### config.mk
export PLATFORM = ihp-sg13g2
export DESIGN_NAME = sys_bridge_multi
export DESIGN_NICKNAME = d
export VERILOG_FILES = /design/src/rtl/bridge_pkg.sv /design/src/rtl/addr_decoder.sv /design/src/rtl/sys_bridge_multi.sv
export SDC_FILE = /design/constraint.sdc
export NUM_CORES = 1
export LEC_CHECK = 0
export BUFFER_PORTS_ARGS = -buffer_cell sg13g2_buf_4
export CAP_MARGIN = 30
export CORE_ASPECT_RATIO = 1.2
export CORE_MARGIN = 30
export CORE_UTILIZATION = 25
export CTS_BUF_LIST = sg13g2_buf_4 sg13g2_buf_8
export DETAILED_ROUTE_END_ITERATION = 10
export GPL_TIMING_DRIVEN = 1
export PLACE_DENSITY_LB_ADDON = 0.1
export SLEW_MARGIN = 20
export SYNTH_ARGS = -nofsm -noshare
export SYNTH_HDL_FRONTEND = slang
export SYNTH_SLANG_ARGS = --single-unit
### constraint.sdc
create_clock -name clk -period 1.2 [get_ports clk]
set_clock_uncertainty 0.2 [all_clocks]
set_input_delay 0.06 -clock clk [delete_from_list [all_inputs] [get_ports clk]]
set_output_delay 0.06 -clock clk [all_outputs]
set_load 0.1 [all_outputs]
### src/rtl/bridge_pkg.sv
// Shared definitions for the CPU-to-peripheral bridge: FSM encodings and bus constants.
package bridge_pkg;

   typedef enum logic [1:0] {
      ST_IDLE   = 2'd0,
      ST_ACCESS = 2'd1,
      ST_RESP   = 2'd2
   } state_t;

   localparam logic [31:0]  BUS_ERR_DATA = 32'hFFFF_FFFF;
   localparam int unsigned  HW_INT_W     = 6;

endpackage

### src/rtl/addr_decoder.sv
// Combinational address decoder: one-hot hit over N_DEV windows (lowest index wins) plus miss flag.
module addr_decoder #(
   parameter int unsigned           N_DEV      = 2,
   parameter logic [N_DEV*32-1:0]   BASE_ADDRS = {32'h7F10, 32'h7F00},
   parameter int unsigned           WIN_BYTES  = 12
) (
   input  logic [31:0]      addr,
   output logic [N_DEV-1:0] hit,
   output logic             miss
);

   logic [N_DEV-1:0] hit_raw;

   // 33-bit compare so base+WIN_BYTES never wraps.
   for (genvar i = 0; i < N_DEV; i++) begin : g_win
      localparam logic [31:0] BASE = BASE_ADDRS[32*i +: 32];
      assign hit_raw[i] = (addr >= BASE) &&
                          ({1'b0, addr} < (33'(BASE) + 33'(WIN_BYTES)));
   end

   // Isolate the lowest set bit so overlapping windows resolve to the lower index.
   assign hit  = hit_raw & (~hit_raw + N_DEV'(1));
   assign miss = ~|hit_raw;

endmodule

### src/rtl/sys_bridge_multi.sv
// CPU-to-peripheral bridge: decodes, forwards with ready/timeout handshake, registers the
// response, and registers the masked device IRQs into the CP0 hardware interrupt vector.
module sys_bridge_multi
   import bridge_pkg::*;
#(
   parameter int unsigned           N_DEV      = 2,
   parameter logic [N_DEV*32-1:0]   BASE_ADDRS = {32'h7F10, 32'h7F00},
   parameter int unsigned           WIN_BYTES  = 12,
   parameter int unsigned           TIMEOUT    = 16
) (
   input  logic                  clk,
   input  logic                  rst_n,
   input  logic                  cpu_req,
   input  logic [31:0]           cpu_addr,
   input  logic                  cpu_we,
   input  logic [31:0]           cpu_wdata,
   output logic                  cpu_ack,
   output logic                  cpu_err,
   output logic [31:0]           cpu_rdata,
   output logic [N_DEV-1:0]      dev_sel,
   output logic                  dev_we,
   output logic [31:0]           dev_addr,
   output logic [31:0]           dev_wdata,
   input  logic [N_DEV*32-1:0]   dev_rdata,
   input  logic [N_DEV-1:0]      dev_rdy,
   input  logic [N_DEV-1:0]      irq_in,
   input  logic [N_DEV-1:0]      irq_mask,
   input  logic                  ext_int,
   output logic [HW_INT_W-1:0]   hw_int
);

   localparam int unsigned CNT_W = (TIMEOUT > 1) ? $clog2(TIMEOUT) : 1;
   localparam logic [CNT_W-1:0] CNT_LAST = CNT_W'(TIMEOUT - 1);

   state_t              state;
   logic [CNT_W-1:0]    cnt;
   logic [N_DEV-1:0]    hit;
   logic                miss;
   logic                rdy_sel;
   logic [31:0]         rdata_sel;
   logic [HW_INT_W-1:0] hw_int_nxt;

   addr_decoder #(
      .N_DEV      (N_DEV),
      .BASE_ADDRS (BASE_ADDRS),
      .WIN_BYTES  (WIN_BYTES)
   ) u_dec (
      .addr (cpu_addr),
      .hit  (hit),
      .miss (miss)
   );

   // Only the selected device's ready and read slice matter.
   assign rdy_sel = |(dev_rdy & dev_sel);

   always_comb begin
      rdata_sel = '0;
      for (int i = 0; i < N_DEV; i++) begin
         if (dev_sel[i]) rdata_sel = rdata_sel | dev_rdata[32*i +: 32];
      end
   end

   always_comb begin
      hw_int_nxt                = '0;
      hw_int_nxt[N_DEV-1:0]     = irq_in & irq_mask;
      hw_int_nxt[N_DEV]         = ext_int;
   end

   // Bridge FSM with registered handshake and data outputs.
   always_ff @(posedge clk or negedge rst_n) begin
      if (!rst_n) begin
         state     <= ST_IDLE;
         cnt       <= '0;
         cpu_ack   <= 1'b0;
         cpu_err   <= 1'b0;
         cpu_rdata <= '0;
         dev_sel   <= '0;
         dev_we    <= 1'b0;
         dev_addr  <= '0;
         dev_wdata <= '0;
         hw_int    <= '0;
      end else begin
         hw_int  <= hw_int_nxt;
         cpu_ack <= 1'b0;
         case (state)
            ST_IDLE: begin
               if (cpu_req) begin
                  dev_addr  <= cpu_addr;
                  dev_wdata <= cpu_wdata;
                  cnt       <= '0;
                  if (miss) begin
                     state     <= ST_RESP;
                     cpu_ack   <= 1'b1;
                     cpu_err   <= 1'b1;
                     cpu_rdata <= BUS_ERR_DATA;
                  end else begin
                     state   <= ST_ACCESS;
                     dev_sel <= hit;
                     dev_we  <= cpu_we;
                  end
               end
            end
            ST_ACCESS: begin
               // Ready in the last counted cycle takes priority over the timeout.
               if (rdy_sel) begin
                  state     <= ST_RESP;
                  cpu_ack   <= 1'b1;
                  cpu_err   <= 1'b0;
                  cpu_rdata <= dev_we ? 32'h0 : rdata_sel;
                  dev_sel   <= '0;
                  dev_we    <= 1'b0;
               end else if (cnt == CNT_LAST) begin
                  state     <= ST_RESP;
                  cpu_ack   <= 1'b1;
                  cpu_err   <= 1'b1;
                  cpu_rdata <= BUS_ERR_DATA;
                  dev_sel   <= '0;
                  dev_we    <= 1'b0;
               end else begin
                  cnt <= cnt + CNT_W'(1);
               end
            end
            ST_RESP: state <= ST_IDLE;
            default: state <= ST_IDLE;
         endcase
      end
   end

endmodule

==> results of run 1 <==
-- registers in the layout, summed over array words and instances (netlist names) --
signal and flops:
cpu_rdata 32, dev_wdata 32, state 2, hw_int 3, cpu_ack 1, dev_sel 2
cpu_err 1, dev_we 1, cnt 4, dev_addr 32
-- worst max-delay path by stage --
stage	end	depth (start not counted)
finish	cpu_rdata[19]	9
CTS	cpu_rdata[28]	9
floorplan	cpu_rdata[14]	8
detailed placement	cpu_rdata[28]	9
global route	cpu_rdata[19]	9
global placement	cpu_rdata[20]	9
-- worst min-delay path, delay by kind of cell --
kind	cells	cell delay (ns)
simple gates	1	0.07
compound gates	2	0.13
buf+inv	2	0.21
-- power groups by stage --
stage	Sequential (uW)	Combinational (uW)	Clock (uW)
3_3_place_gp	5310	2270	0
5_1_grt	5290	2660	2180
4_1_cts	5270	2570	2060
2_1_floorplan	6370	299	0
3_5_place_dp	5310	2280	0
6_report	5260	2560	1990
-- routing by layer --
metal,track usage [%],wire [um]
Metal5,0,0
Metal4,0.188,428
Metal3,10.7,13900
Metal2,15.2,15100
-- placed cells by master, fill, tap and decap left out, types with 2 or more instances in the layout --
| master | netlist | layout |
|---|---|---|
| nand4_1 | 2 | 2 |
| mux2_1 | 62 | 62 |
| inv_1 | 39 | 52 |
| dlygate4sd3_1 | 0 | 136 |
| buf_1 | 25 | 71 |
| dfrbpq_2 | 0 | 3 |
| nor4_1 | 3 | 2 |
| a21oi_1 | 4 | 3 |
| o21ai_1 | 8 | 8 |
| nor4_2 | 1 | 2 |
| or2_1 | 35 | 35 |
| nor2b_1 | 4 | 4 |
| nor2_1 | 3 | 2 |
| dfrbpq_1 | 110 | 107 |
| a21oi_2 | 1 | 2 |
| nand3_1 | 5 | 5 |
| a22oi_1 | 68 | 68 |
| tielo | 1 | 3 |
| buf_4 | 2 | 249 |
| nand2_1 | 5 | 4 |
| buf_2 | 2 | 19 |
| nand2b_1 | 10 | 10 |
| and2_1 | 4 | 4 |
| buf_8 | 3 | 30 |
-- logic make-up after synthesis --
| group | Yosys count |
|---|---|
| and+or+nand+nor | 78 |
| buffers and inverters | 71 |
| DFF | 110 |
| other | 1 |
| AOI/OAI and AO/OA | 82 |
| muxes | 63 |
-- timing repair --
item,in CTS,in global routing
setup buffers,5,1
endpoints found under the hold margin,116,0
resized for setup,10,9
pin swaps,8,7
hold buffers,136,0
endpoints found under the setup margin,63,82
-- through the flow --
| stage | setup WS (ns) | setup TNS (ns) | util, % |
|---|---|---|---|
| after floorplan | -0.251 | -8.86 | - |
| after global placement | -0.346 | -12.14 | 38.1 |
| after detailed placement | -0.433 | -15.15 | 38.1 |
| after CTS | -0.0828 | -1.70 | 46.3 |
| after global routing | -0.174 | -5.50 | 46.5 |
| final | -0.0730 | -1.50 | 46.5 |
-- cell type report --
| type | count | area [sq um] | share of cell area [%] |
|---|---|---|---|
| sequential | 110 | 5390 | 34.2 |
| clock inverter | 15 | 81.6 | 0.517 |
| timing repair buffer | 489 | 6870 | 43.6 |
| clock buffer | 17 | 401 | 2.54 |
| inverter | 39 | 220 | 1.39 |
| multi-input combinational | 223 | 2790 | 17.7 |
| tie | 3 | 21.8 | 0.138 |
==> flow_summary_export.csv, run 1 <==
group,metric,value,unit
routing,vias_per_cell,5.24,
synthesis,synth.most_common_cell,"dfrbpq_1",
die,floorplan.initialDensity,25.5,%
cts,clockBufferDepth,2,
cts,cts_tree,"built",
min_path,min_to,"cnt[0]",
placement,io_buffer_count,242,
die,rows,53,
timing,slew_violations,0,
routing,antenna_left,0,
pwr,seqPwrFrac,53.6,%
cells_and_area,final_layout_size_suffix_gt1_share,34.9,%
placement,post_dp_cell_area,0.0129,sq mm
synthesis,synth_compound_area_share,10.1,%
synthesis,ys_seq_area_share,62.2,%
pwr,p_sw_share,26.0,%
pwr,total_power,9820,uW
pwr,combPwrFrac,26.1,%
die,fp.coreArea,0.0339,sq mm
die,ios,246,
synthesis,ys.flop_type,"dfrbpq_1",
worst_setup_path,crit_top_cell,"buf_4",
worst_setup_path,r2r_start,"cnt[3]",
timing,setup_slack,-0.0730,ns
run_status,status,"finished, violations left",
synthesis,synthMuxAreaShare,13.2,%
worst_setup_path,reg2reg_depth,7,
timing,whs,0.0684,ns
grt,grt_overflow,0,
grt,grt_pass1_vias,5298,
grt,grt_pass1_wl,41.7,mm
synthesis,netlist_area,0.00867,sq mm
min_path,hold_class,"in2reg",
worst_setup_path,cp-start-kind,"input pin",
cts,numCtsBuffers,17,
synthesis,yosys.area.top_type_share,62.2,%
synthesis,syn_avg_cell_area,21.4,sq um
pwr,power.density_cell_area,622,mW/mm^2
pwr,p_int,7260,uW
worst_setup_path,r2r-end,"cpu_rdata[19]",
cts,cts_max_level,4,
timing,drv_fanout,1,
synthesis,syn_inst,405,
run_status,failed_checks,"max-fanout violations, negative setup slack",
worst_setup_path,rrSetupSlack,-0.03,ns
cells_and_area,num_antenna_cells,0,
worst_setup_path,setup.worst_path.start,"cpu_addr[29]",
cts,root_buffer,"buf_8",
timing,finalSetupViolCount,36,
die,n_tap_cell,0,
worst_setup_path,crit_chain,"buf_16 -> or4_1 -> nor4_2 -> nand4_1 -> buf_4 -> o21ai_1 -> buf_4 -> buf_8 -> a22oi_1",
cts,clkSlewWorstSetupHoldPaths,0.03,ns
grt,grtUsageTotal,6.41,%
synthesis,synth_largest_area_cell,"dfrbpq_1",
routing,wl_per_cell,32.9,um
synthesis,synth_comb_area_leader,"multiplexers",
synthesis,synth_common_cells,"dfrbpq_1 (110), a22oi_1 (68), mux2_1 (62)",
routing,vias,4698,
worst_setup_path,cp_max_fo,8,
synthesis,synthTopCellsByArea,"dfrbpq_1 (62%), mux2_1 (13%), a22oi_1 (8.5%)",
worst_setup_path,crit_required,1.12,ns
worst_setup_path,arrival,1.19,ns
cells_and_area,fillers,1938,
die,die_w,230,um
flow_run,maxCapViolations,0,
synthesis,synth_cell_types,30,
routing,drtPass1Iterations,4,
synthesis,synth-xor-area-share,0,%
pwr,leakage,1.30,uW
worst_setup_path,cp_top_family,"simple AND/OR/NAND/NOR gates",
min_path,hold_depth,5,
die,fp.dieH,264,um
cts,cts_sinks,110,
timing,rsz0062_at_grt,"true",
min_path,hp-start,"dev_rdy[1]",
placement,hpwl,23.4,mm
worst_setup_path,crit_type,"in2reg",
routing,drt_iter0_markers,188,
routing,route.detailed.drc,0,
worst_setup_path,slowest_stage,"or4_1",
synthesis,synth-seq-cells,110,
worst_setup_path,max_stage_delay,0.21,ns
synthesis,synth_simple_gate_area_share,8.48,%
pwr,clkPwrFrac,20.3,%
timing,hold_violations,0,
grt,grt_max_degree,17,
pwr,switchingPower,2550,uW
placement,routabilityCongestion,0.614,
die,die_area,0.0607,sq mm
cts,clkLatencyLatePin,0.23,ns
synthesis,ys_warn_count,1,
routing,drt_wl_total,29.5,mm
timing,period_share,106,%
worst_setup_path,critPathCaptureType,"register",
timing,maxSlewHeadroom,91.9,%
cells_and_area,area.growth.synth_to_final,82.1,%
placement,dp.cells,722,
grt,antenna_found_initial,0,
pwr,irDropWorstVdd,10300,uV
timing,fmax,786,MHz
worst_setup_path,cp_num_buf_inv,4,
cells_and_area,nNetsFinal,1022,
cells_and_area,finalNonFillerCells,896,
cells_and_area,finalInstanceArea,0.0158,sq mm
timing,period_needed,1.27,ns
timing,worstMarginPinSlew,0.202,ns
(Power assumes the default switching activity.)
==> run 2: changes to the inputs <==
--- a/config.mk
+++ b/config.mk
@@ -13,7 +13,7 @@
 export CTS_BUF_LIST = sg13g2_buf_4 sg13g2_buf_8
 export DETAILED_ROUTE_END_ITERATION = 10
 export GPL_TIMING_DRIVEN = 1
-export PLACE_DENSITY_LB_ADDON = 0.1
+export PLACE_DENSITY = 0.53
 export SLEW_MARGIN = 20
 export SYNTH_ARGS = -nofsm -noshare
 export SYNTH_HDL_FRONTEND = slang
==> run 2 against run 1 <==
Register-to-register slack worse by 0.04 ns. Clock power hardly changed. Flip-flop and latch count stayed put. Sequential power hardly changed. Highest routed layer unchanged. Power is 0.17% higher. The run still ends with max-fanout violations, negative setup slack unresolved.
==> flow_summary_export.csv, run 2 (synthesized netlist as in run 1, its figures left out) <==
group,metric,value,unit
cells_and_area,layout_common_cells,"buf_4 (243), dlygate4sd3_1 (136), dfrbpq_1 (105)",
cells_and_area,area.growth.synth_to_final,83.9,%
routing,metal4WireLength,703,um
routing,antenna_left,0,
grt,grtUsageTotal,6.35,%
run_status,status,"finished, violations left",
worst_setup_path,arrival,1.17,ns
worst_setup_path,slowest_stage,"dfrbpq_2",
cells_and_area,reg_top3,"cpu_rdata (32), dev_addr (32), dev_wdata (32)",
pwr,total_power,9830,uW
worst_setup_path,cp_max_fo,8,
placement,io_buffer_count,242,
routing,wl_metal3,13.7,mm
die,ios,246,
routing,drt_iter0_markers,195,
timing,slew_violations,0,
die,n_tap_cell,0,
timing,period_needed,1.27,ns
grt,grt_max_degree,17,
pwr,irDropWorstVdd,11800,uV
timing,drv_fanout,1,
cts,root_buffer,"buf_8",
cells_and_area,final_common_cell,"buf_4",
cts,clkSlewWorstSetupHoldPaths,0.04,ns
cts,clkLatencyLatePin,0.23,ns
cells_and_area,nNetsFinal,1024,
routing,wl_per_cell,32.4,um
timing,maxSlewHeadroom,90.4,%
cts,clockBufferDepth,2,
timing,rsz0062_at_grt,"true",
grt,antenna_found_initial,0,
timing,hold_violations,0,
worst_setup_path,cp_num_buf_inv,3,
placement,dp_slack,-0.433,ns
die,rows,53,
cts,numCtsBuffers,17,
worst_setup_path,max_stage_delay,0.19,ns
timing,worstMarginPinSlew,0.240,ns
die,fp.coreArea,0.0339,sq mm
cells_and_area,final_layout_size_suffix_gt1_share,35.3,%
routing,vias,4766,
grt,grt_pass1_wl,41.8,mm
cts,cts_max_level,4,
worst_setup_path,cp_top_family,"simple AND/OR/NAND/NOR gates",
routing,vias_per_cell,5.31,
timing,finalSetupViolCount,25,
grt,grt_overflow,0,
worst_setup_path,critPathCaptureType,"register",
cells_and_area,fillers,1899,
cells_and_area,post-route-util,47.0,%
min_path,hold_class,"in2reg",
cts,cts_sinks,110,
pwr,power.density_cell_area,617,mW/mm^2
routing,drt_wl_total,29.1,mm
die,floorplan.initialDensity,25.5,%
placement,hpwl,23.1,mm
worst_setup_path,crit_type,"reg2reg",
cells_and_area,num_antenna_cells,0,
timing,period_share,106,%
placement,routabilityCongestion,0.605,
timing,setup_slack,-0.0735,ns
run_status,failed_checks,"max-fanout violations, negative setup slack",
die,fp.dieH,264,um
routing,drtPass1Iterations,4,
routing,metal2Wirelength,14.7,mm
pwr,leakage,1.30,uW
timing,fmax,785,MHz
worst_setup_path,cp-start-kind,"register",
routing,route.detailed.drc,0,
die,die_w,230,um
worst_setup_path,crit_chain,"nand4_1 -> and3_1 -> nor3_2 -> o21ai_1 -> buf_4 -> buf_8 -> buf_16 -> a22oi_1",
flow_run,maxCapViolations,0,
worst_setup_path,crit_required,1.10,ns
die,die_area,0.0607,sq mm
cts,cts_tree,"built",
grt,grt_pass1_vias,5402,
[run 2: worst min-delay path: stages]
cell and delay, ns:
buf_4 0.06, a22oi_1 0.07, buf_1 0.12, nand2_1 0.07
a21oi_1 0.06
[run 2: path summary, 6_finish.rpt]
kind	startpoint	to	slack (ns)	cells after the start
max in group asynchronous	rst_n	hw_int[0]	0.21	4
min in group asynchronous	rst_n	dev_addr[2]	0.24	2
max	cnt[2]	cpu_rdata[14]	-0.07	8
min	dev_rdy[1]	cnt[0]	0.05	5
max reg2reg	cnt[2]	cpu_rdata[14]	-0.07	8
min reg2reg	dev_addr[31]	dev_addr[31]	0.10	2
[run 2: routing by layer]
layer	vias to the layer above	track usage [%]	part of all wire (%)
Metal5	-	0	0
Metal4	0	0.311	2.4
Metal3	97	10.5	47
Metal2	2190	15.0	51
Metal1	2479	-	-
[run 2: cell type report]
class,count,area [sq um],share of cell area (%)
Tie cell,3,21.8,0.137
Clock buffer,17,401,2.52
Sequential cell,110,5400,33.9
Clock inverter,15,81.6,0.512
Timing Repair Buffer,491,7040,44.2
Inverter,39,214,1.34
Multi-Input combinational cell,223,2780,17.5
[run 2: what timing repair did]
| action | 4_1_cts | 5_1_grt |
|---|---|---|
| pin swaps | 7 | 6 |
| gates resized for setup | 11 | 11 |
| hold buffers | 136 | 0 |
| endpoints found under the hold margin | 123 | 0 |
| setup buffers | 7 | 1 |
| setup endpoints to repair | 64 | 83 |
[run 2: where the power goes]
| part | internal [uW] | total [uW] | switching [uW] |
|---|---|---|---|
| combinational | 1070 | 2590 | 1520 |
| clock | 1070 | 1970 | 897 |
| sequential | 5150 | 5270 | 126 |
[run 2: through the flow]
| stage | instance area [sq um] | instances | setup TNS [ns] | hold slack, ns |
|---|---|---|---|---|
| finish | 15900 | 898 | -1.38 | 0.0487 |
| global route | 15900 | 898 | -4.79 | 0.0510 |
| CTS | 15900 | 897 | -2.96 | 0.0398 |
| detailed placement | 13000 | 722 | -14.93 | -0.0462 |
| global placement | 13000 | 722 | -13.04 | -0.0468 |
| floorplan | 8720 | 407 | -8.86 | -0.108 |
==> run 3: changes to the inputs <==
--- a/config.mk
+++ b/config.mk
@@ -13,8 +13,9 @@
 export CTS_BUF_LIST = sg13g2_buf_4 sg13g2_buf_8
 export DETAILED_ROUTE_END_ITERATION = 10
 export GPL_TIMING_DRIVEN = 1
-export PLACE_DENSITY = 0.53
+export PLACE_DENSITY = 0.49
 export SLEW_MARGIN = 20
 export SYNTH_ARGS = -nofsm -noshare
 export SYNTH_HDL_FRONTEND = slang
 export SYNTH_SLANG_ARGS = --single-unit
+export TNS_END_PERCENT = 10
==> run 3 against run 2 <==
The run still ends with max-fanout violations, negative setup slack unresolved. Power down 0.16%. Core utilization decreased by 0.56 points. Sequential share of layout area rose by 0.39 points. Final area decreased by 1.2%. Largest power group unchanged.
==> flow_summary_export.csv, run 3 (synthesized netlist as in run 1, its figures left out) <==
group,metric,value,unit
timing,fmax,708,MHz
cts,cts_sinks,110,
pwr,irDropWorstVdd,6090,uV
grt,grtUsageTotal,6.23,%
pwr,leakage,1.30,uW
die,fp.coreArea,0.0339,sq mm
placement,io_buffer_count,242,
cells_and_area,reg_top3,"cpu_rdata (32), dev_addr (32), dev_wdata (32)",
cells_and_area,num_antenna_cells,0,
cells_and_area,final_common_cell,"buf_4",
grt,grt_max_degree,17,
die,die_w,230,um
min_path,hp-start,"dev_rdy[1]",
timing,rsz0062_at_grt,"true",
placement,routabilityCongestion,0.600,
timing,drv_fanout,1,
min_path,hold_class,"in2reg",
worst_setup_path,crit_type,"in2reg",
cells_and_area,area.growth.synth_to_final,81.7,%
worst_setup_path,critPathCaptureType,"register",
cts,clkLatencyLatePin,0.24,ns
cts,numCtsBuffers,17,
min_path,hold_depth,5,
timing,slew_violations,0,
placement,hpwl,22.9,mm
timing,worstMarginPinSlew,0.214,ns
grt,grt_pass1_vias,5054,
worst_setup_path,cp_max_fo,8,
routing,drt_iter0_markers,181,
routing,drtPass1Iterations,4,
grt,antenna_found_initial,0,
routing,vias,4699,
cts,cts_max_level,4,
die,n_tap_cell,0,
routing,vias_per_cell,5.31,
timing,period_needed,1.41,ns
worst_setup_path,cp-start-kind,"input pin",
pwr,clkPwrFrac,20.3,%
cts,clockBufferDepth,2,
timing,setup_slack,-0.213,ns
run_status,failed_checks,"max-fanout violations, negative setup slack",
flow_run,maxCapViolations,0,
pwr,power.density_cell_area,623,mW/mm^2
worst_setup_path,r2r_start,"cnt[3]",
grt,grt_overflow,0,
routing,metal4WireLength,372,um
routing,drt_wl_total,28.9,mm
worst_setup_path,rrSetupSlack,-0.10,ns
cells_and_area,layout_common_cells,"buf_4 (256), dlygate4sd3_1 (136), dfrbpq_1 (107)",
grt,grt_pass1_wl,40.5,mm
routing,wl_metal3,12.9,mm
cells_and_area,post-route-util,46.4,%
worst_setup_path,max_stage_delay,0.22,ns
worst_setup_path,slowest_stage,"or4_1",
die,die_area,0.0607,sq mm
worst_setup_path,crit_required,1.11,ns
routing,metal2Wirelength,15.7,mm
routing,antenna_left,0,
timing,hold_violations,0,
cts,cts_tree,"built",
cts,clkSlewWorstSetupHoldPaths,0.04,ns
timing,finalSetupViolCount,38,
pwr,switchingPower,2550,uW
pwr,combPwrFrac,26.1,%
worst_setup_path,arrival,1.32,ns
worst_setup_path,r2r-end,"cpu_rdata[2]",
worst_setup_path,reg2reg_depth,7,
routing,wl_per_cell,32.7,um
timing,maxSlewHeadroom,91.5,%
die,rows,53,
pwr,p_int,7260,uW
die,ios,246,
pwr,p_sw_share,26.0,%
cells_and_area,nNetsFinal,1011,
run_status,status,"finished, violations left",
die,floorplan.initialDensity,25.5,%
die,fp.dieH,264,um
cells_and_area,final_layout_size_suffix_gt1_share,35.9,%
worst_setup_path,crit_chain,"buf_16 -> or4_1 -> nor4_2 -> nand4_1 -> buf_2 -> o21ai_1 -> buf_4 -> buf_8 -> a22oi_1",
routing,route.detailed.drc,0,
cts,root_buffer,"buf_8",
timing,period_share,118,%
min_path,min_to,"cnt[0]",
placement,dp_slack,-0.517,ns
pwr,seqPwrFrac,53.6,%
run 3: critical path: cells and delay by family:
| kind | cells | cell delay [ns] |
|---|---|---|
| compound gates | 2 | 0.22 |
| buf+inv | 4 | 0.45 |
| simple gates | 3 | 0.59 |
run 3: metal layers:
metal,track usage [%],up-vias,part of all wire [%]
Metal4,0,2,1.3
Metal1,-,2456,-
Metal3,9.83,67,44
Metal5,0,-,0.0069
Metal2,15.7,2174,54
run 3: power by group through the flow:
stage,clock network (uW),logic (uW),registers (uW)
finish,1990,2560,5270
floorplan,0,299,6370
detailed placement,0,2280,5310
global route,2200,2650,5290
CTS,2080,2560,5270
global placement,0,2270,5310
run 3: final cells by class:
class	instances	area, sq um
inverters	39	212
clock buffers	17	401
tie cells	3	21.8
flip-flops and latches	110	5390
fillers	1932	18200
repair buffers	478	6840
multi-input cells	223	2790
clock inverters	15	81.6
run 3: worst max-delay path by stage:
| stage | endpoint | start |
|---|---|---|
| CTS | cpu_rdata[28] | cpu_addr[29] |
| floorplan | cpu_rdata[14] | dev_sel[0] |
| finish | cpu_rdata[2] | cpu_addr[29] |
| global route | cpu_rdata[21] | cpu_addr[29] |
| global placement | cpu_rdata[23] | cpu_addr[29] |
| detailed placement | cpu_rdata[2] | cpu_addr[20] |
run 3: per-stage QoR:
| stage | instances | setup TNS [ns] | hold WS, ns | area [sq um] | total power, uW |
|---|---|---|---|---|---|
| 3_3_place_gp | 711 | -17.00 | -0.0458 | 12900 | 7570 |
| 5_1_grt | 885 | -9.57 | 0.0655 | 15700 | 10100 |
| 6_report | 885 | -6.34 | 0.0478 | 15700 | 9820 |
| 2_1_floorplan | 407 | -9.02 | -0.108 | 8720 | 6670 |
| 4_1_cts | 881 | -7.24 | 0.0352 | 15700 | 9910 |
| 3_5_place_dp | 711 | -18.11 | -0.0450 | 12900 | 7580 |
run 3: what timing repair did:
item,4_1_cts,5_1_grt
resized for setup,7,11
gates cloned,0,0
endpoints found under the hold margin,115,0
endpoints found under the setup margin,42,80
hold buffers,136,0
pin swaps,5,11
setup buffers,2,4
